File: src/rtl/rpn_pkg.sv
// rtl/rpn_pkg.sv - operator codes and controller states for the RPN calculator
package rpn_pkg;

    typedef enum logic [1:0] {
        OP_ADD  = 2'b00,
        OP_SUB  = 2'b01,
        OP_MUL  = 2'b10,
        OP_EVAL = 2'b11
    } op_e;

    typedef enum logic [2:0] {
        IDLE   = 3'd0,
        POP_B  = 3'd1,
        POP_A  = 3'd2,
        EXEC   = 3'd3,
        PUSH_R = 3'd4,
        EMIT   = 3'd5
    } state_e;

endpackage

File: src/rtl/lifo_store.sv
// rtl/lifo_store.sv - operand stack: register file with occupancy pointer
module lifo_store #(
    parameter int DEPTH_BITS = 2,
    parameter int WORD_BITS  = 8
) (
    input  logic                  clk,
    input  logic                  rst,
    input  logic                  push,
    input  logic                  pop,
    input  logic [WORD_BITS-1:0]  push_data,
    output logic [WORD_BITS-1:0]  top_data,
    output logic [DEPTH_BITS:0]   depth
);

    localparam int DEPTH = 2 ** DEPTH_BITS;

    logic [WORD_BITS-1:0]  mem [DEPTH];
    logic [DEPTH_BITS-1:0] wr_ptr;
    logic [DEPTH_BITS-1:0] top_ptr;
    logic                  full;
    logic                  empty;

    // Occupancy never exceeds DEPTH, so the MSB alone marks a full stack;
    // the low bits double as the next free slot.
    assign full    = depth[DEPTH_BITS];
    assign empty   = (depth == '0);
    assign wr_ptr  = depth[DEPTH_BITS-1:0];
    assign top_ptr = wr_ptr - DEPTH_BITS'(1);
    assign top_data = mem[top_ptr];

    // Occupancy pointer; push and pop are never requested together
    always_ff @(posedge clk) begin
        if (rst) begin
            depth <= '0;
        end else if (push && !full) begin
            depth <= depth + (DEPTH_BITS + 1)'(1);
        end else if (pop && !empty) begin
            depth <= depth - (DEPTH_BITS + 1)'(1);
        end
    end

    // Storage write; contents are left unreset since depth gates every read
    always_ff @(posedge clk) begin
        if (push && !full) begin
            mem[wr_ptr] <= push_data;
        end
    end

endmodule

File: src/rtl/rpn_calc.sv
// rtl/rpn_calc.sv - token-driven RPN calculator with stack-based evaluation
module rpn_calc
    import rpn_pkg::*;
#(
    parameter int DEPTH_BITS = 2,
    parameter int WORD_BITS  = 8
) (
    input  logic                  clk,
    input  logic                  rst,
    input  logic                  in_valid,
    output logic                  in_ready,
    input  logic                  in_is_op,
    input  logic [WORD_BITS-1:0]  in_data,
    output logic                  out_valid,
    output logic [WORD_BITS-1:0]  out_data,
    output logic                  err_overflow,
    output logic                  err_underflow,
    output logic [DEPTH_BITS:0]   depth
);

    state_e               state;
    state_e               state_nx;
    op_e                  in_op;
    op_e                  op_q;
    logic                 accept;
    logic                 full;
    logic                 empty;
    logic                 has_two;
    logic                 push;
    logic                 pop;
    logic [WORD_BITS-1:0] push_data;
    logic [WORD_BITS-1:0] top_data;
    logic [WORD_BITS-1:0] opnd_a;
    logic [WORD_BITS-1:0] opnd_b;
    logic [WORD_BITS-1:0] result;

    function automatic logic [WORD_BITS-1:0] alu(
        input op_e                  op,
        input logic [WORD_BITS-1:0] a,
        input logic [WORD_BITS-1:0] b
    );
        case (op)
            OP_ADD:  alu = a + b;
            OP_SUB:  alu = a - b;
            OP_MUL:  alu = a * b;
            default: alu = b;
        endcase
    endfunction

    assign in_op   = op_e'(in_data[1:0]);
    assign accept  = in_valid && in_ready;
    assign full    = depth[DEPTH_BITS];
    assign empty   = (depth == '0);
    assign has_two = (depth[DEPTH_BITS:1] != '0);

    lifo_store #(
        .DEPTH_BITS (DEPTH_BITS),
        .WORD_BITS  (WORD_BITS)
    ) u_store (
        .clk       (clk),
        .rst       (rst),
        .push      (push),
        .pop       (pop),
        .push_data (push_data),
        .top_data  (top_data),
        .depth     (depth)
    );

    // State register
    always_ff @(posedge clk) begin
        if (rst) begin
            state <= IDLE;
        end else begin
            state <= state_nx;
        end
    end

    // Next-state: only operators with enough operands leave IDLE
    always_comb begin
        state_nx = state;
        case (state)
            IDLE: begin
                if (accept && in_is_op) begin
                    if (in_op == OP_EVAL) begin
                        if (!empty) state_nx = EMIT;
                    end else if (has_two) begin
                        state_nx = POP_B;
                    end
                end
            end
            POP_B:   state_nx = POP_A;
            POP_A:   state_nx = EXEC;
            EXEC:    state_nx = PUSH_R;
            PUSH_R:  state_nx = IDLE;
            EMIT:    state_nx = IDLE;
            default: state_nx = IDLE;
        endcase
    end

    // Stack controls: operand pushes from IDLE, result push from PUSH_R
    always_comb begin
        in_ready  = (state == IDLE);
        push      = 1'b0;
        pop       = 1'b0;
        push_data = in_data;
        case (state)
            IDLE:          push = accept && !in_is_op && !full;
            POP_B, POP_A:  pop  = 1'b1;
            PUSH_R: begin
                push      = 1'b1;
                push_data = result;
            end
            EMIT:          pop  = 1'b1;
            default: ;
        endcase
    end

    // Result and error pulses; errors only arise from IDLE accepts, so they
    // can never coincide with the out_valid that follows EMIT
    always_ff @(posedge clk) begin
        if (rst) begin
            out_valid     <= 1'b0;
            out_data      <= '0;
            err_overflow  <= 1'b0;
            err_underflow <= 1'b0;
        end else begin
            out_valid     <= (state == EMIT);
            if (state == EMIT) out_data <= top_data;
            err_overflow  <= accept && !in_is_op && full;
            err_underflow <= accept && in_is_op &&
                             ((in_op == OP_EVAL) ? empty : !has_two);
        end
    end

    // Operand capture and execution; b is the top, a the deeper operand
    always_ff @(posedge clk) begin
        if (accept && in_is_op) op_q <= in_op;
        if (state == POP_B)     opnd_b <= top_data;
        if (state == POP_A)     opnd_a <= top_data;
        if (state == EXEC)      result <= alu(op_q, opnd_a, opnd_b);
    end

endmodule

File: config.mk
export PLATFORM = asap7
export DESIGN_NAME = rpn_calc
export DESIGN_NICKNAME = d
export VERILOG_FILES = /design/src/rtl/rpn_pkg.sv /design/src/rtl/lifo_store.sv /design/src/rtl/rpn_calc.sv
export SDC_FILE = /design/constraint.sdc
export NUM_CORES = 1
export LEC_CHECK = 0
export ABC_AREA = 1
export BUFFER_PORTS_ARGS = -buffer_cell BUFx2_ASAP7_75t_R
export CAP_MARGIN = 25
export CORE_MARGIN = 1
export CORE_UTILIZATION = 55
export CORNER = TC
export DETAILED_ROUTE_END_ITERATION = 12
export GPL_TIMING_DRIVEN = 0
export PLACE_DENSITY = 0.82
export SETUP_SLACK_MARGIN = 15.0
export SYNTH_ARGS = -nofsm -noshare
export SYNTH_HDL_FRONTEND = slang
export SYNTH_SLANG_ARGS = --single-unit
File: constraint.sdc
# times in ps, capacitances in fF
create_clock -name clk -period 1380 [get_ports clk]
set_clock_uncertainty 10 [all_clocks]
set_input_delay 138 -clock clk [delete_from_list [all_inputs] [get_ports clk]]
set_output_delay 138 -clock clk [all_outputs]
set_load 2 [all_outputs]
File: asap7_excerpts/config.mk
# Excerpt of asap7/config.mk
# The design's config.mk overrides what is set with ?=.
export DONT_USE_CELLS          = *x1p*_ASAP7* *xp*_ASAP7*
export DONT_USE_CELLS          += SDF* ICG*
export IO_PLACER_H             ?= M4
export IO_PLACER_V             ?= M5
export MIN_ROUTING_LAYER       ?= M2
export MIN_CLK_ROUTING_LAYER   ?= M4
export MAX_ROUTING_LAYER       ?= M7
File: asap7_excerpts/tech.lef
# Excerpt of asap7/lef/asap7_tech_1x_201209.lef
LAYER M1
  TYPE ROUTING ;
  DIRECTION VERTICAL ;
  PITCH 0.036 ;
  WIDTH 0.018 ;
END M1
LAYER M2
  TYPE ROUTING ;
  DIRECTION HORIZONTAL ;
  WIDTH 0.018 ;
  PITCH 0.045 0.036 ;
END M2
LAYER M3
  TYPE ROUTING ;
  DIRECTION VERTICAL ;
  PITCH 0.036 ;
  WIDTH 0.018 ;
END M3
LAYER M4
  TYPE ROUTING ;
  DIRECTION HORIZONTAL ;
  PITCH 0.048 ;
  WIDTH 0.024 ;
END M4
LAYER M5
  TYPE ROUTING ;
  DIRECTION VERTICAL ;
  PITCH 0.048 ;
  WIDTH 0.024 ;
END M5
LAYER M6
  TYPE ROUTING ;
  DIRECTION HORIZONTAL ;
  PITCH 0.064 ;
  WIDTH 0.032 ;
END M6
LAYER M7
  TYPE ROUTING ;
  DIRECTION VERTICAL ;
  PITCH 0.064 ;
  WIDTH 0.032 ;
  TYPE ROUTING ;
  DIRECTION VERTICAL ;
END M7
# Excerpt of asap7/lef/asap7sc7p5t_28_R_1x_220121a.lef
SITE asap7sc7p5t
  CLASS CORE ;
  SIZE 0.054 BY 0.270 ;
END asap7sc7p5t
File: asap7_excerpts/setRC.tcl
# Excerpt of asap7/setRC.tcl
# Resistance in kohm and capacitance in fF, per um of wire. Final timing uses extracted values instead.
set_layer_rc -layer M2 -resistance 4.62311E-02 -capacitance 1.84542E-01
set_layer_rc -layer M3 -resistance 3.63251E-02 -capacitance 1.53955E-01
set_layer_rc -layer M4 -resistance 2.03083E-02 -capacitance 1.89434E-01
set_layer_rc -layer M5 -resistance 1.93005E-02 -capacitance 1.71593E-01
set_layer_rc -layer M6 -resistance 1.18619E-02 -capacitance 1.76146E-01
set_layer_rc -layer M7 -resistance 1.25311E-02 -capacitance 1.47030E-01
set_wire_rc -signal -resistance 3.23151E-02 -capacitance 1.73323E-01
set_wire_rc -clock -resistance 5.13971E-02 -capacitance 1.44549E-01
File: asap7_excerpts/cells.lib
/* Excerpt of the cell library that the flow read, with its values unchanged. It holds, for a
   selection of cell families, the type with the most total area after synthesis (run 1). Some cells
   of the worst setup path after synthesis (run 1) are included. Delay tables are given for some
   arcs of that path, cut to the rows and columns near its slews and loads. Of an arc's conditions,
   only those that set its delay on the path are kept. Units and nominal conditions, the same in
   each file, are given once. Everything else is left out. */
/* asap7/lib/NLDM/asap7sc7p5t_AO_RVT_TT_nldm_211120.lib.gz */
library (asap7sc7p5t_AO_RVT_TT_nldm_211120) {
  delay_model : table_lookup;
  capacitive_load_unit (1,ff);
  leakage_power_unit : "1pW";
  time_unit : "1ps";
  voltage_unit : "1V";
  input_threshold_pct_fall : 50;
  input_threshold_pct_rise : 50;
  nom_temperature : 25;
  nom_voltage : 0.7;
  output_threshold_pct_fall : 50;
  output_threshold_pct_rise : 50;
  slew_lower_threshold_pct_fall : 10;
  slew_lower_threshold_pct_rise : 10;
  slew_upper_threshold_pct_fall : 90;
  slew_upper_threshold_pct_rise : 90;
  operating_conditions (PVT_0P7V_25C) {
    process : 1;
    temperature : 25;
    voltage : 0.7;
  }
  cell (AO21x1_ASAP7_75t_R) {
    area : 0.08748;
    leakage_power () {
      value : 121.333;
    }
    pin (Y) {
      direction : output;
      function : "(A1 * A2) + (B)";
      max_capacitance : 46.08;
    }
    pin (A1) {
      direction : input;
      capacitance : 0.556025;
    }
    pin (A2) {
      direction : input;
      capacitance : 0.57002;
    }
    pin (B) {
      direction : input;
      capacitance : 0.570737;
    }
  }
}
/* asap7/lib/NLDM/asap7sc7p5t_INVBUF_RVT_TT_nldm_220122.lib.gz */
library (asap7sc7p5t_INVBUF_RVT_TT_nldm_211120) {
  lu_table_template (delay_template_7x7_x1) {
    variable_1 : input_net_transition;
    variable_2 : total_output_net_capacitance;
  }
  cell (BUFx3_ASAP7_75t_R) {
    area : 0.08748;
    pin (Y) {
      direction : output;
      function : "A";
      max_capacitance : 92.16;
      timing () {
        related_pin : "A";
        timing_sense : positive_unate;
        timing_type : combinational;
        cell_rise (delay_template_7x7_x1) {
          index_1 ("20, 40, 80");
          index_2 ("5.76, 11.52");
          values ( \
            "26.961, 34.7612", \
            "32.3295, 40.228", \
            "39.5581, 47.4627" \
          );
        }
      }
    }
    pin (A) {
      direction : input;
      capacitance : 0.62959;
    }
  }
  cell (INVx1_ASAP7_75t_R) {
    area : 0.04374;
    pin (Y) {
      direction : output;
      function : "!A";
      max_capacitance : 46.08;
      timing () {
        related_pin : "A";
        timing_sense : negative_unate;
        timing_type : combinational;
        cell_rise (delay_template_7x7_x1) {
          index_1 ("10, 20, 40");
          index_2 ("1.44, 2.88");
          values ( \
            "11.6159, 17.3129", \
            "15.2686, 21.1646", \
            "20.6986, 28.2361" \
          );
        }
      }
    }
    pin (A) {
      direction : input;
      capacitance : 0.619928;
    }
  }
}
/* asap7/lib/NLDM/asap7sc7p5t_SEQ_RVT_TT_nldm_220123.lib */
library (asap7sc7p5t_SEQ_RVT_TT_nldm_220123) {
  cell (DFFHQNx1_ASAP7_75t_R) {
    area : 0.2916;
    leakage_power () {
      value : 229.737;
    }
    pin (QN) {
      direction : output;
      function : "IQN";
      max_capacitance : 46.08;
    }
    pin (CLK) {
      direction : input;
      capacitance : 0.474736;
    }
    pin (D) {
      direction : input;
      capacitance : 0.558822;
    }
    ff (IQN,IQNN) {
      clocked_on : "CLK";
      next_state : "!D";
    }
  }
}
/* asap7/lib/NLDM/asap7sc7p5t_SIMPLE_RVT_TT_nldm_211120.lib.gz */
library (asap7sc7p5t_SIMPLE_RVT_TT_nldm_211120) {
  lu_table_template (delay_template_7x7_x1) {
    variable_1 : input_net_transition;
    variable_2 : total_output_net_capacitance;
  }
  cell (FAx1_ASAP7_75t_R) {
    area : 0.20412;
    pin (CON) {
      direction : output;
      function : "(!A * !B) + (!A * !CI) + (!B * !CI)";
      max_capacitance : 46.08;
    }
    pin (SN) {
      direction : output;
      function : "(A * B * !CI) + (A * !B * CI) + (!A * B * CI) + (!A * !B * !CI)";
      max_capacitance : 46.08;
      timing () {
        related_pin : "B";
        timing_sense : non_unate;
        timing_type : combinational;
        cell_fall (delay_template_7x7_x1) {
          index_1 ("20, 40");
          index_2 ("1.44, 2.88");
          values ( \
            "55.1038, 82.0591", \
            "61.1132, 88.0844" \
          );
        }
      }
    }
    pin (A) {
      direction : input;
      capacitance : 1.82696;
    }
    pin (B) {
      direction : input;
      capacitance : 1.99671;
    }
    pin (CI) {
      direction : input;
      capacitance : 1.49446;
    }
  }
  cell (NOR2x1_ASAP7_75t_R) {
    area : 0.08748;
    leakage_power () {
      value : 82.0628;
    }
    pin (Y) {
      direction : output;
      function : "(!A * !B)";
      max_capacitance : 46.08;
      timing () {
        related_pin : "B";
        timing_sense : negative_unate;
        timing_type : combinational;
        cell_fall (delay_template_7x7_x1) {
          index_1 ("20, 40");
          index_2 ("0.72, 1.44");
          values ( \
            "11.6821, 14.8341", \
            "15.2783, 19.5744" \
          );
        }
      }
    }
    pin (A) {
      direction : input;
      capacitance : 1.00136;
    }
    pin (B) {
      direction : input;
      capacitance : 1.01718;
    }
  }
  cell (XNOR2x2_ASAP7_75t_R) {
    area : 0.16038;
    pin (Y) {
      direction : output;
      function : "(A * B) + (!A * !B)";
      max_capacitance : 92.16;
      timing () {
        related_pin : "B";
        timing_sense : negative_unate;
        timing_type : combinational;
        when : "!A";
        cell_fall (delay_template_7x7_x1) {
          index_1 ("10, 20");
          index_2 ("1.44, 2.88, 5.76");
          values ( \
            "35.6131, 39.2336, 45.1802", \
            "38.2382, 41.883, 47.8217" \
          );
        }
      }
    }
    pin (A) {
      direction : input;
      capacitance : 0.972655;
    }
    pin (B) {
      direction : input;
      capacitance : 0.940348;
    }
  }
  cell (XOR2x2_ASAP7_75t_R) {
    area : 0.16038;
    leakage_power () {
      value : 239.295;
    }
    pin (Y) {
      direction : output;
      function : "(A * !B) + (!A * B)";
      max_capacitance : 92.16;
    }
    pin (A) {
      direction : input;
      capacitance : 0.920837;
    }
    pin (B) {
      direction : input;
      capacitance : 0.972031;
    }
  }
}
* Use of the excerpt's cells after synthesis (run 1) *
instances and area
  cell type         count  area of all instances (um^2)
  DFFHQNx1          75     21.870
  NOR2x1            108    9.448
  AO21x1            73     6.386
  XOR2x2            35     5.613
  FAx1              16     3.266
  INVx1             63     2.756
  XNOR2x2           4      0.642
  BUFx3             2      0.175
  other types (24)  173    18.575
  total             549    68.730

* Cell delays on the worst setup path before layout (run 1) *
OpenSTA, ideal clock, no wires.

launch
  path type = register -> register
  launch clock arrival = 0.0 ps

arcs
  cell type  arc        edge in and out  input transition (ps)  fanout  load (fF)  arc delay (ps)
  DFFHQNx1   CLK to QN  rise to rise     0.0                    2       2.45       55.6
  BUFx3      A to Y     rise to rise     33.5                   10      9.25       35.3
  NOR2x1     B to Y     rise to fall     31.4                   1       0.92       14.8
  XOR2x2     A to Y     fall to rise     16.0                   2       1.26       35.3
  AO32x1     A2 to Y    rise to rise     12.0                   1       2.00       30.5
  FAx1       B to SN    rise to fall     24.6                   1       1.49       57.5
  FAx1       CI to CON  fall to rise     40.3                   1       0.97       31.7
  FAx1       CON to SN  rise to fall     43.9                   1       0.62       18.1
  INVx1      A to Y     fall to rise     31.7                   1       1.49       18.7
  FAx1       CI to SN   rise to rise     21.5                   3       3.11       81.9
  NOR2x1     A to Y     rise to fall     95.5                   1       0.57       25.1
  AO21x1     B to Y     fall to fall     25.3                   1       0.96       26.8
  XOR2x2     B to Y     fall to rise     11.8                   2       1.91       36.1
  XNOR2x2    B to Y     rise to fall     14.7                   1       1.11       36.0
  AOI21x1    A1 to Y    fall to rise     10.9                   1       0.99       12.3
  NAND2x1    B to Y     rise to fall     20.6                   1       0.96       11.3
  AOI21x1    A2 to Y    fall to rise     12.8                   1       0.56       11.7

at the end point
  arrival time = 538.7 ps
  data required time = 1349.5 ps
  path slack = 810.8 ps

==> results of run 1 <==
[cells by family (layout without fill, tap and decap cells)]
family / after synthesis / in the layout / synth area share [%]
buf+inv: 92 / 134 / 7.93
flops: 75 / 75 / 31.8
compound gates: 144 / 144 / 21.9
xor+xnor: 39 / 39 / 9.10
fa+ha+maj: 18 / 18 / 5.13
simple gates: 181 / 181 / 24.1
[sequential cells by signal, indices dropped and copies added, names as in the netlist]
register       cells
opnd_b             8
u_store.mem       32
result             8
opnd_a             8
out_valid          1
u_store.depth      3
op_q               2
out_data           8
err_overflow       1
err_underflow      1
state              3
[layout by cell type, fill, tap and decap left out, types with 10 or more instances in the layout]
cell                  synthesis  layout
AND2x2_ASAP7_75t_R           13      13
OA21x2_ASAP7_75t_R           10      10
DFFHQNx1_ASAP7_75t_R         75      75
BUFx2_ASAP7_75t_R            18      44
OR3x1_ASAP7_75t_R            15      15
FAx1_ASAP7_75t_R             16      16
NAND2x1_ASAP7_75t_R          21      21
AOI21x1_ASAP7_75t_R          18      18
OA211x2_ASAP7_75t_R          10      10
AO21x1_ASAP7_75t_R           73      73
INVx1_ASAP7_75t_R            63      63
NOR2x1_ASAP7_75t_R          108     108
XOR2x2_ASAP7_75t_R           35      35
AND3x1_ASAP7_75t_R           12      12
[worst max-delay path by stage]
stage               from        end  slack (ps)
2_1_floorplan  opnd_a[1]  result[7]         811
6_report       opnd_a[1]  result[7]         768
3_5_place_dp   opnd_a[1]  result[7]         763
5_1_grt        opnd_a[1]  result[7]         748
4_1_cts        opnd_a[1]  result[7]         764
3_3_place_gp   opnd_a[1]  result[7]         776
[metal layers]
layer  part of all wire (%)  global-route usage, %  vias to the layer above
M7                        0                      0                        -
M4                      7.5                   1.72                       24
M1                        -                      -                     1814
M6                        0                      0                        0
M3                       54                   20.2                      217
M2                       37                   20.1                     2544
M5                      1.7                   2.30                        0
[stage by stage]
step,total power [W],cells,instance area [um2],hold WS [ps],util [%]
global placement,0.000376,657,73.0,45.1,59.3
global route,0.000440,673,75.1,48.1,61.0
finish,0.000427,673,75.1,45.8,61.0
floorplan,0.000352,549,68.7,43.8,-
CTS,0.000427,673,75.1,45.6,61.0
detailed placement,0.000379,657,73.0,45.5,59.3
[report_power, final]
| part | switching [W] | total (W) | internal (W) | leakage (nW) |
|---|---|---|---|---|
| Combinational | 0.000134 | 0.000249 | 0.000115 | 47.4 |
| Clock | 0.0000239 | 0.0000497 | 0.0000258 | 2.73 |
| Sequential | 0.0000185 | 0.000129 | 0.000110 | 16.8 |
| Total | 0.000176 | 0.000427 | 0.000251 | 67.0 |
[critical path, cell delays in order, from the launching register on]
cell	delay, ps
DFFHQNx1_ASAP7_75t_R	63
BUFx3_ASAP7_75t_R	38
NOR2x1_ASAP7_75t_R	18
XOR2x2_ASAP7_75t_R	36
AO32x1_ASAP7_75t_R	32
FAx1_ASAP7_75t_R	62
FAx1_ASAP7_75t_R	55
INVx1_ASAP7_75t_R	20
FAx1_ASAP7_75t_R	90
NOR2x1_ASAP7_75t_R	28
AO21x1_ASAP7_75t_R	28
XOR2x2_ASAP7_75t_R	37
XNOR2x2_ASAP7_75t_R	36
AOI21x1_ASAP7_75t_R	13
NAND2x1_ASAP7_75t_R	16
AOI21x1_ASAP7_75t_R	14
[area by class of cell]
class | count | area, um2 | share of cell area [%]
clock inverters | 3 | 0.292 | 0.388
multi-input cells | 382 | 41.4 | 55.1
inverters | 67 | 3.00 | 4.00
plain buffers | 25 | 2.45 | 3.26
flip-flops and latches | 75 | 21.9 | 29.1
well taps | 82 | 2.39 | 3.18
clock buffers | 13 | 1.79 | 2.39
repair buffers | 26 | 1.90 | 2.52
==> implementation parameters, run 1 <==
Parameter                              Value

Clock network
  Cell at the root of the clock tree    BUFx4_ASAP7_75t_R
  CTS H-tree lvls    3
  Number of buffers added by the clock tree synthesis step    9
  CTS sink cnt    75
  Post-cts repair resize count    0
  CTS tree    done
  # hold bufs at CTS    0
  Clock-pin slew of the registers on the worst-case setup and hold paths    between 20 and 25 ps
  Clock latency on the worst-skew pair    around 65 ps
  Max Buffers Root-to-Sink    2
  Post-CTS Setup Inserts    0

Timing
  Sum of negative setup slack    0 ps
  Final critical delay including setup and external delays    612 ps
  Count of final setup violators    0
  Top achievable clock speed    roughly 1600 MHz
  RSZ-0062 raised after global routing    false
  Actual transition at the worst max-transition pin    111 ps
  Setup slack after layout    about 770 ps
  Tightest slew margin relative to the limit    65.4%
  Fin. max-slew vios    0
  Fin. Hold Viols    0
  Final critical-path share of the clock period    44.4%

Worst hold path
  Worst hold stages    1
  Worst min path class    reg -> reg
  Hold_sp    result[0]
  Endpoint, Worst Hold    result[0]

Detailed routing
  Final routed DRC violation total    0
  Number of vias per cell    slightly below 7
  Post-detailed-route wirelength per cell    1.88 um
  Detailed-routing wirelength on M2    469 um
  Iter 0 DRT Violations    76
  First-pass iteration count of the detailed router    4
  Total M3 wirelength after detailed routing    679 um
  Final wirelength    1270 um
  Total length of routed M4 wires    95 um
  Vias    4599
  Number of antenna-violating nets in the routed design    0

Synth
  Cell taking the most area after synthesis    DFFHQNx1_ASAP7_75t_R
  Dominant cell by count in the synthesized netlist    NOR2x1_ASAP7_75t_R
  Share of async-settable or async-resettable flops after synthesis    0%
  Library cells used by synthesis    32
  Post-synth design cell area    between 60 and 70 um2
  Synthesized netlist cell count    between 500 and 600
  Post-synth net total    577
  Yosys reg bits    75
  Synth cell count leaders    NOR2x1_ASAP7_75t_R (108), DFFHQNx1_ASAP7_75t_R (75), AO21x1_ASAP7_75t_R (73)
  Dominant register cell in the synthesized netlist    DFFHQNx1_ASAP7_75t_R
  Register area share after synthesis    31.8%
  Post-synthesis average cell area    0.125 um2
  Cells taking the most area after synthesis    DFFHQNx1_ASAP7_75t_R (32%), NOR2x1_ASAP7_75t_R (14%), AO21x1_ASAP7_75t_R (9.3%), XOR2x2_ASAP7_75t_R (8.2%), FAx1_ASAP7_75t_R (4.8%)
  Synth warnings    1
  Synth top area share    31.8%

Global route
  Wire length of the first global-routing pass    2070 um
  Global router's overall resource usage    9.17%
  Total overflow reported by the global router    0
  Pin count of the biggest net entering global routing    14
  Number of global-route vias before repair    approximately 4.5k

Power and ir drop
  Standby leakage power    around 67 nW
  Worst IR Drop VDD    0.00203 V
  Total power density per cell area    5690 nW/um2

Worst setup path
  FF-to-FF Start    opnd_a[1]
  Type of the setup path with the least slack    reg -> reg
  Worst path required time    about 1400 ps
  Crit. End Element    register
  Worst reg-to-reg path cell count    15
  Arrival @ worst endpoint    654 ps
  Worst Setup Start Kind    register
  Endpoint of the worst register-to-register path    result[7]
  Biggest fanout along the worst timing path    10
  Flop2flop setup slack    768 ps

Floorplan
  Die height    13.2 um
  Starting utilization of the core area    a little under three fifths
  Die W    roughly 13 um
  Core Box Area    123 um2
  Top Ports    27
  Placement Rows    41
  Total die area    174 um2

Layout
  Ratio of cells with drive above 1 in the final layout    27.7%
  Total of fill cells in the finished design    652
  Growth of design area from synthesis to finish    9.27%
  Number of nets in the final layout    614
  Diode insertion count for antenna repair    0

Outcome
  Result of the run    finished, final reports clean

Placement
  Number of buffers added on ports    26
  Placement Setup Slack    763 ps
  Detail Placement HPWL    about 1000 um
  Final RePlAce weighted congestion    0.562

Run
  Max-capacitance violation count    0
(Power assumes the default switching activity.)
==> run 2: changes to the inputs <==
--- a/config.mk
+++ b/config.mk
@@ -5,7 +5,7 @@
 export SDC_FILE = /design/constraint.sdc
 export NUM_CORES = 1
 export LEC_CHECK = 0
-export ABC_AREA = 1
+export ABC_AREA = 0
 export BUFFER_PORTS_ARGS = -buffer_cell BUFx2_ASAP7_75t_R
 export CAP_MARGIN = 25
 export CORE_MARGIN = 1
==> constraint.sdc (replaced) <==
# times in ps, capacitances in fF
create_clock -name clk -period 630 [get_ports clk]
set_clock_uncertainty 10 [all_clocks]
set_input_delay 63 -clock clk [delete_from_list [all_inputs] [get_ports clk]]
set_output_delay 63 -clock clk [all_outputs]
set_load 2 [all_outputs]
==> implementation parameters, run 2 <==
Parameter                              Value

Outcome
  Result of the run    finished, final reports clean

Worst setup path
  Worst path required time    677 ps
  Crit. End Element    register
  Top Family by Delay on Critical Path    adder cells
  Slowest Stage Delay on Critical Path    69 ps
  FF-to-FF Start    opnd_b[2]
  CP Cell Sequence    BUFx6f, OR2x6, OR3x1, INVx2, FAx1, XOR2x2, FAx1, FAx1, INVx2, MAJx2, MAJx2, XNOR2x2, XNOR2x2, XNOR2x1, NAND2x1, AOI22x1
  Number of buffer and inverter instances along the worst setup path    3
  Most used cell, CP    FAx1_ASAP7_75t_R
  Flop2flop setup slack    34 ps
  Worst Setup Start Kind    register
  Endpoint of the worst register-to-register path    result[7]
  Type of the setup path with the least slack    reg -> reg
  Biggest fanout along the worst timing path    5
  Arrival @ worst endpoint    approximately 640 ps
  Worst reg-to-reg path cell count    16
  Cell type of the slowest stage on the worst timing path    DFFHQNx1_ASAP7_75t_R

Clock network
  Max Buffers Root-to-Sink    2
  Clock-pin slew of the registers on the worst-case setup and hold paths    26 ps
  Number of buffers added by the clock tree synthesis step    9
  # hold bufs at CTS    0
  Cell at the root of the clock tree    BUFx4_ASAP7_75t_R
  CTS tree    done
  CTS sink cnt    75
  CTS H-tree lvls    3
  Clock latency on the worst-skew pair    64 ps

Synth
  Synth cell count leaders    DFFHQNx1_ASAP7_75t_R (75), NAND2x1_ASAP7_75t_R (75), OA21x2_ASAP7_75t_R (55)
  Yosys reg bits    75
  Cell taking the most area after synthesis    DFFHQNx1_ASAP7_75t_R
  Cells taking the most area after synthesis    DFFHQNx1_ASAP7_75t_R (31%), NAND2x1_ASAP7_75t_R (9.4%), OA21x2_ASAP7_75t_R (8.1%), XNOR2x2_ASAP7_75t_R (6.2%), NOR2x1_ASAP7_75t_R (5.5%)
  Synthesized netlist cell count    between 500 and 600
  Share of async-settable or async-resettable flops after synthesis    0%
  Synth top area share    a little under a third
  Library cells used by synthesis    33
  Synth warnings    1
  Dominant register cell in the synthesized netlist    DFFHQNx1_ASAP7_75t_R
  Register area share after synthesis    a little under a third
  Post-synth design cell area    69.6 um2
  Post-synthesis average cell area    between 0.1 and 0.15 um2
  Post-synth net total    577

Global route
  Number of global-route vias before repair    4357
  Global router's overall resource usage    8.86%
  Wire length of the first global-routing pass    2040 um
  Total overflow reported by the global router    0
  Pin count of the biggest net entering global routing    14

Detailed routing
  Total length of routed M4 wires    86 um
  Total M3 wirelength after detailed routing    about 670 um
  Final wirelength    ~1300 um
  Number of antenna-violating nets in the routed design    0
  First-pass iteration count of the detailed router    4
  Vias    4645
  Post-detailed-route wirelength per cell    1.83 um
  Detailed-routing wirelength on M2    469 um
  Final routed DRC violation total    0
  Iter 0 DRT Violations    90
  Number of vias per cell    6.77

Placement
  Placed instance area    73.9 um2
  Placement Setup Slack    2.42 ps
  Detail Placement HPWL    967 um
  Number of buffers added on ports    26
  Final RePlAce weighted congestion    0.558

Floorplan
  Die W    between 10 and 15 um
  Die height    approximately 13 um
  Placement Rows    41
  Starting utilization of the core area    56.2%
  Core Box Area    124 um2
  Top Ports    27
  Total die area    176 um2

Timing
  Count of final setup violators    0
  Actual transition at the worst max-transition pin    88.4 ps
  Top achievable clock speed    1680 MHz
  Setup slack after layout    around 34 ps
  RSZ-0062 raised after global routing    true
  Fin. Hold Viols    0
  Final critical delay including setup and external delays    596 ps
  Tightest slew margin relative to the limit    72.4%
  Sum of negative setup slack    0 ps
  Fin. max-slew vios    0
  Final critical-path share of the clock period    roughly 95%

Layout
  Register name with the most flops    u_store.mem
  Number of nets in the final layout    ~630
  Total of fill cells in the finished design    610
  Diode insertion count for antenna repair    0
  Most frequent cells in the layout    NAND2x1_ASAP7_75t_R (75), DFFHQNx1_ASAP7_75t_R (75), OA21x2_ASAP7_75t_R (55)
  Post-route cell area    77.2 um2
  Max reg flops    32
  Core Util, Final    a little over three fifths
  Growth of design area from synthesis to finish    11.0%
  Ratio of cells with drive above 1 in the final layout    ~42%

Worst hold path
  Hold_sp    rst
  Worst hold stages    2
  Endpoint, Worst Hold    out_valid
  Worst min path class    in -> reg

Run
  Max-capacitance violation count    0
==> run 2: changes by cell type in the layout (fill, tap and decap cells not counted), sizes merged, moves of 6 or more <==
| cell | delta |
|---|---|
| NOR2 | -68 |
| OA21 | +45 |
| AOI21 | -14 |
| XNOR2 | +31 |
| BUF | +29 |
| OR2 | +23 |
| AO21 | -47 |
| INV | -18 |
| XOR2 | -25 |
| OA22 | -8 |
| AOI22 | -6 |
| NAND2 | +54 |
| OA211 | +13 |
==> run 2: worst max-delay path by stage <==
| stage | from | endpoint | slack, ps | cells past startpoint |
|---|---|---|---|---|
| final | opnd_b[2] | result[7] | 34 | 16 |
| after global routing | opnd_b[2] | result[7] | 9 | 16 |
| after CTS | opnd_b[2] | result[7] | 19 | 16 |
| after detailed placement | opnd_b[2] | result[7] | 2 | 16 |
| after global placement | opnd_b[2] | result[7] | 6 | 16 |
| after floorplan | opnd_b[2] | result[7] | 41 | 16 |
==> run 2: routing by layer <==
metal / part of all wire (%) / GRT usage [%] / up-vias
M2: 37 / 19.9 / 2575
M6: 0 / 0 / 0
M7: 0 / 0 / -
M4: 6.9 / 1.98 / 34
M3: 54 / 19.0 / 207
M1: - / - / 1829
M5: 2.0 / 2.07 / 0
==> run 2: logic make-up (layout without fill, tap and decap cells) <==
kind of cell / Yosys count / in the layout / synth area share, %
AND/OR/NAND/NOR: 186 / 186 / 23.8
adder cells (fa/ha/maj): 22 / 22 / 5.82
XOR/XNOR: 45 / 45 / 10.5
buffers and inverters: 90 / 145 / 8.59
AO/OA/AOI/OAI: 131 / 131 / 19.8
flip-flops: 75 / 75 / 31.4
==> run 2: area by class of cell <==
cell class,count,area (um2),share of cell area (%)
clock buffer,13,1.79,2.32
multi-input combinational,384,41.8,54.2
inverter,49,2.23,2.89
sequential,75,21.9,28.3
timing repair buffer,39,3.02,3.91
tap,82,2.39,3.10
clock inverter,3,0.292,0.378
buffer,41,3.82,4.95
==> run 2: through the flow <==
step | hold WS, ps | cells
5_1_grt | 2.93 | 686
3_5_place_dp | 45.7 | 657
3_3_place_gp | 45.5 | 657
2_1_floorplan | 42.0 | 549
6_report | 6.04 | 686
4_1_cts | 4.82 | 674
==> run 2: what timing repair did <==
action / in CTS / in global routing
gates cloned: 0 / 1
gates resized for setup: 0 / 4
endpoints found under the setup margin: 1 / 1
pin swaps: 3 / 11
setup buffers: 1 / 11
Power of run 2 is left out: the tool's default activity adds up to more than one toggle a clock period on the data nets, which glitch-free logic cannot reach.
==> run 3: changes to the inputs <==
--- a/config.mk
+++ b/config.mk
@@ -5,7 +5,7 @@
 export SDC_FILE = /design/constraint.sdc
 export NUM_CORES = 1
 export LEC_CHECK = 0
-export ABC_AREA = 0
+export ABC_AREA = 1
 export BUFFER_PORTS_ARGS = -buffer_cell BUFx2_ASAP7_75t_R
 export CAP_MARGIN = 25
 export CORE_MARGIN = 1
==> implementation parameters, run 3 (synthesis results as in run 1) <==
Parameter                              Value

Worst setup path
  Slowest Stage Delay on Critical Path    63 ps
  Cell type of the slowest stage on the worst timing path    DFFHQNx1_ASAP7_75t_R
  Crit. End Element    register
  Arrival @ worst endpoint    633 ps
  FF-to-FF Start    opnd_a[1]
  Top Family by Delay on Critical Path    adder cells
  Biggest fanout along the worst timing path    10
  Worst Setup Start Kind    register
  Number of buffer and inverter instances along the worst setup path    3
  Critical path startpoint    opnd_a[1]
  Flop2flop setup slack    around 40 ps
  Type of the setup path with the least slack    reg -> reg
  Most used cell, CP    FAx1_ASAP7_75t_R
  CP Cell Sequence    BUFx3, NOR2x1, XOR2x2, AO32x1, FAx1, FAx1, INVx1, FAx1, BUFx3, AOI22x1, AO21x1, XOR2x2, XNOR2x2, AOI21x1, NAND2x1, AOI21x1
  Worst path required time    approximately 670 ps

Detailed routing
  Iter 0 DRT Violations    73
  First-pass iteration count of the detailed router    4
  Post-detailed-route wirelength per cell    1.88 um
  Vias    4593
  Number of vias per cell    6.80
  Final routed DRC violation total    0
  Number of antenna-violating nets in the routed design    0
  Final wirelength    around 1300 um

Floorplan
  Starting utilization of the core area    55.8%
  Core Box Area    ~120 um2
  Die W    13.2 um
  Top Ports    27
  Die height    13.2 um
  Placement Rows    41
  Total die area    about 170 um2

Layout
  Final instance count without filler cells    675
  Most common library cell in the layout ignoring fill and taps    NOR2x1_ASAP7_75t_R
  Most frequent cells in the layout    NOR2x1_ASAP7_75t_R (108), DFFHQNx1_ASAP7_75t_R (75), AO21x1_ASAP7_75t_R (73)
  Register name with the most flops    u_store.mem
  Diode insertion count for antenna repair    0
  Growth of design area from synthesis to finish    9.52%
  Max reg flops    32
  Ratio of cells with drive above 1 in the final layout    28.0%
  Number of nets in the final layout    616

Power and ir drop
  Total power density per cell area    12500 nW/um2
  Standby leakage power    67.4 nW
  Worst IR Drop VDD    0.00477 V

Clock network
  Clock latency on the worst-skew pair    65 ps
  # hold bufs at CTS    0
  Cell at the root of the clock tree    BUFx4_ASAP7_75t_R
  CTS H-tree lvls    3
  Max Buffers Root-to-Sink    2
  Clock-pin slew of the registers on the worst-case setup and hold paths    approximately 23 ps
  Post-cts repair resize count    0
  Number of buffers added by the clock tree synthesis step    9
  CTS tree    done
  CTS sink cnt    75

Global route
  M3 usage    20.2%
  Pin count of the biggest net entering global routing    14
  Global routing usage on M2    slightly above 20%
  Total overflow reported by the global router    0
  Global router's overall resource usage    9.17%
  Busiest layer in global routing    M3
  M4 usage    about 1.7%
  Number of global-route vias before repair    4454
  Wire length of the first global-routing pass    about 2100 um

Placement
  Detail Placement HPWL    992 um
  Instance count after placement with tap cells included    657
  Number of buffers added on ports    26
  Final RePlAce weighted congestion    0.562

Worst hold path
  Hold_sp    in_data[1]
  Worst min path class    in -> reg

Timing
  Final critical delay including setup and external delays    slightly below 600 ps
  Tightest slew margin relative to the limit    67.5%
  Fin. max-slew vios    0
  Top achievable clock speed    1690 MHz
  Count of final setup violators    0
  RSZ-0062 raised after global routing    false
  Actual transition at the worst max-transition pin    104 ps
  Final critical-path share of the clock period    between 90 and 100%
  Fin. Hold Viols    0
  Sum of negative setup slack    0 ps

Outcome
  Result of the run    finished, final reports clean

Run
  Max-capacitance violation count    0
-- run 3: cell types whose count changed in the layout (fill, tap and decap cells not counted), sizes merged, moves of 6 or more --
cell,before,now
OA211,23,10
AOI21,4,18
INV,52,70
XOR2,10,35
NOR2,44,112
AO21,32,79
OR2,23,0
NAND2,76,22
OA22,0,8
BUF,93,66
XNOR2,35,4
OA21,55,10
AOI22,1,7
-- run 3: final timing paths --
path                            depth (start not counted)         to
worst max-delay path                                   16  result[7]
worst min-delay path                                    2    op_q[1]
worst max register to register                         16  result[7]
worst min register to register                          1  result[0]
-- run 3: power by group --
part	total [W]	internal [W]	switching, W
combinational	0.000547	0.000255	0.000292
sequential	0.000282	0.000241	0.0000406
clock	0.000109	0.0000565	0.0000525
total	0.000938	0.000553	0.000385
-- run 3: routing by layer --
layer  routed length (um)  share of wire [%]
M7                      0                  0
M6                      0                  0
M5                     21                1.7
M4                     95                7.5
M3                    681                 54
M2                    468                 37
-- run 3: worst reg2reg max path: cells and delay by family (launching register included) --
| kind | cells | stage delay [ps] |
|---|---|---|
| adders and majority gates | 3 | 174 |
| DFF | 1 | 63 |
| buffers and inverters | 3 | 88 |
| AOI/OAI and AO/OA | 5 | 99 |
| and+or+nand+nor | 2 | 36 |
| xor gates and xnor gates | 3 | 109 |
-- run 3: timing repair --
| item | in CTS | in global routing |
|---|---|---|
| hold endpoints to repair | 0 | 0 |
| pin swaps | 1 | 1 |
| setup endpoints to repair | 1 | 1 |
| setup buffers | 1 | 1 |
-- run 3: layout make-up --
class,count,area [um2]
Buffer,25,2.45
Clock buffer,13,1.79
Clock inverter,3,0.292
Fill cell,655,47.9
Inverter,67,3.00
Multi-Input combinational cell,382,41.4
Sequential cell,75,21.9
Tap cell,82,2.39
Timing Repair Buffer,28,2.07
-- run 3: through the flow --
stage	power (W)	util (%)	hold WS [ps]	worst slack (ps)	instance area [um2]
floorplan	0.000770	-	43.8	60.8	68.7
global placement	0.000823	59.3	45.1	25.6	73.0
detailed placement	0.000830	59.3	45.5	13.3	73.0
CTS	0.000938	61.1	10.2	27.7	75.2
global route	0.000968	61.1	9.39	16.9	75.3
finish	0.000938	61.1	10.8	39.6	75.3
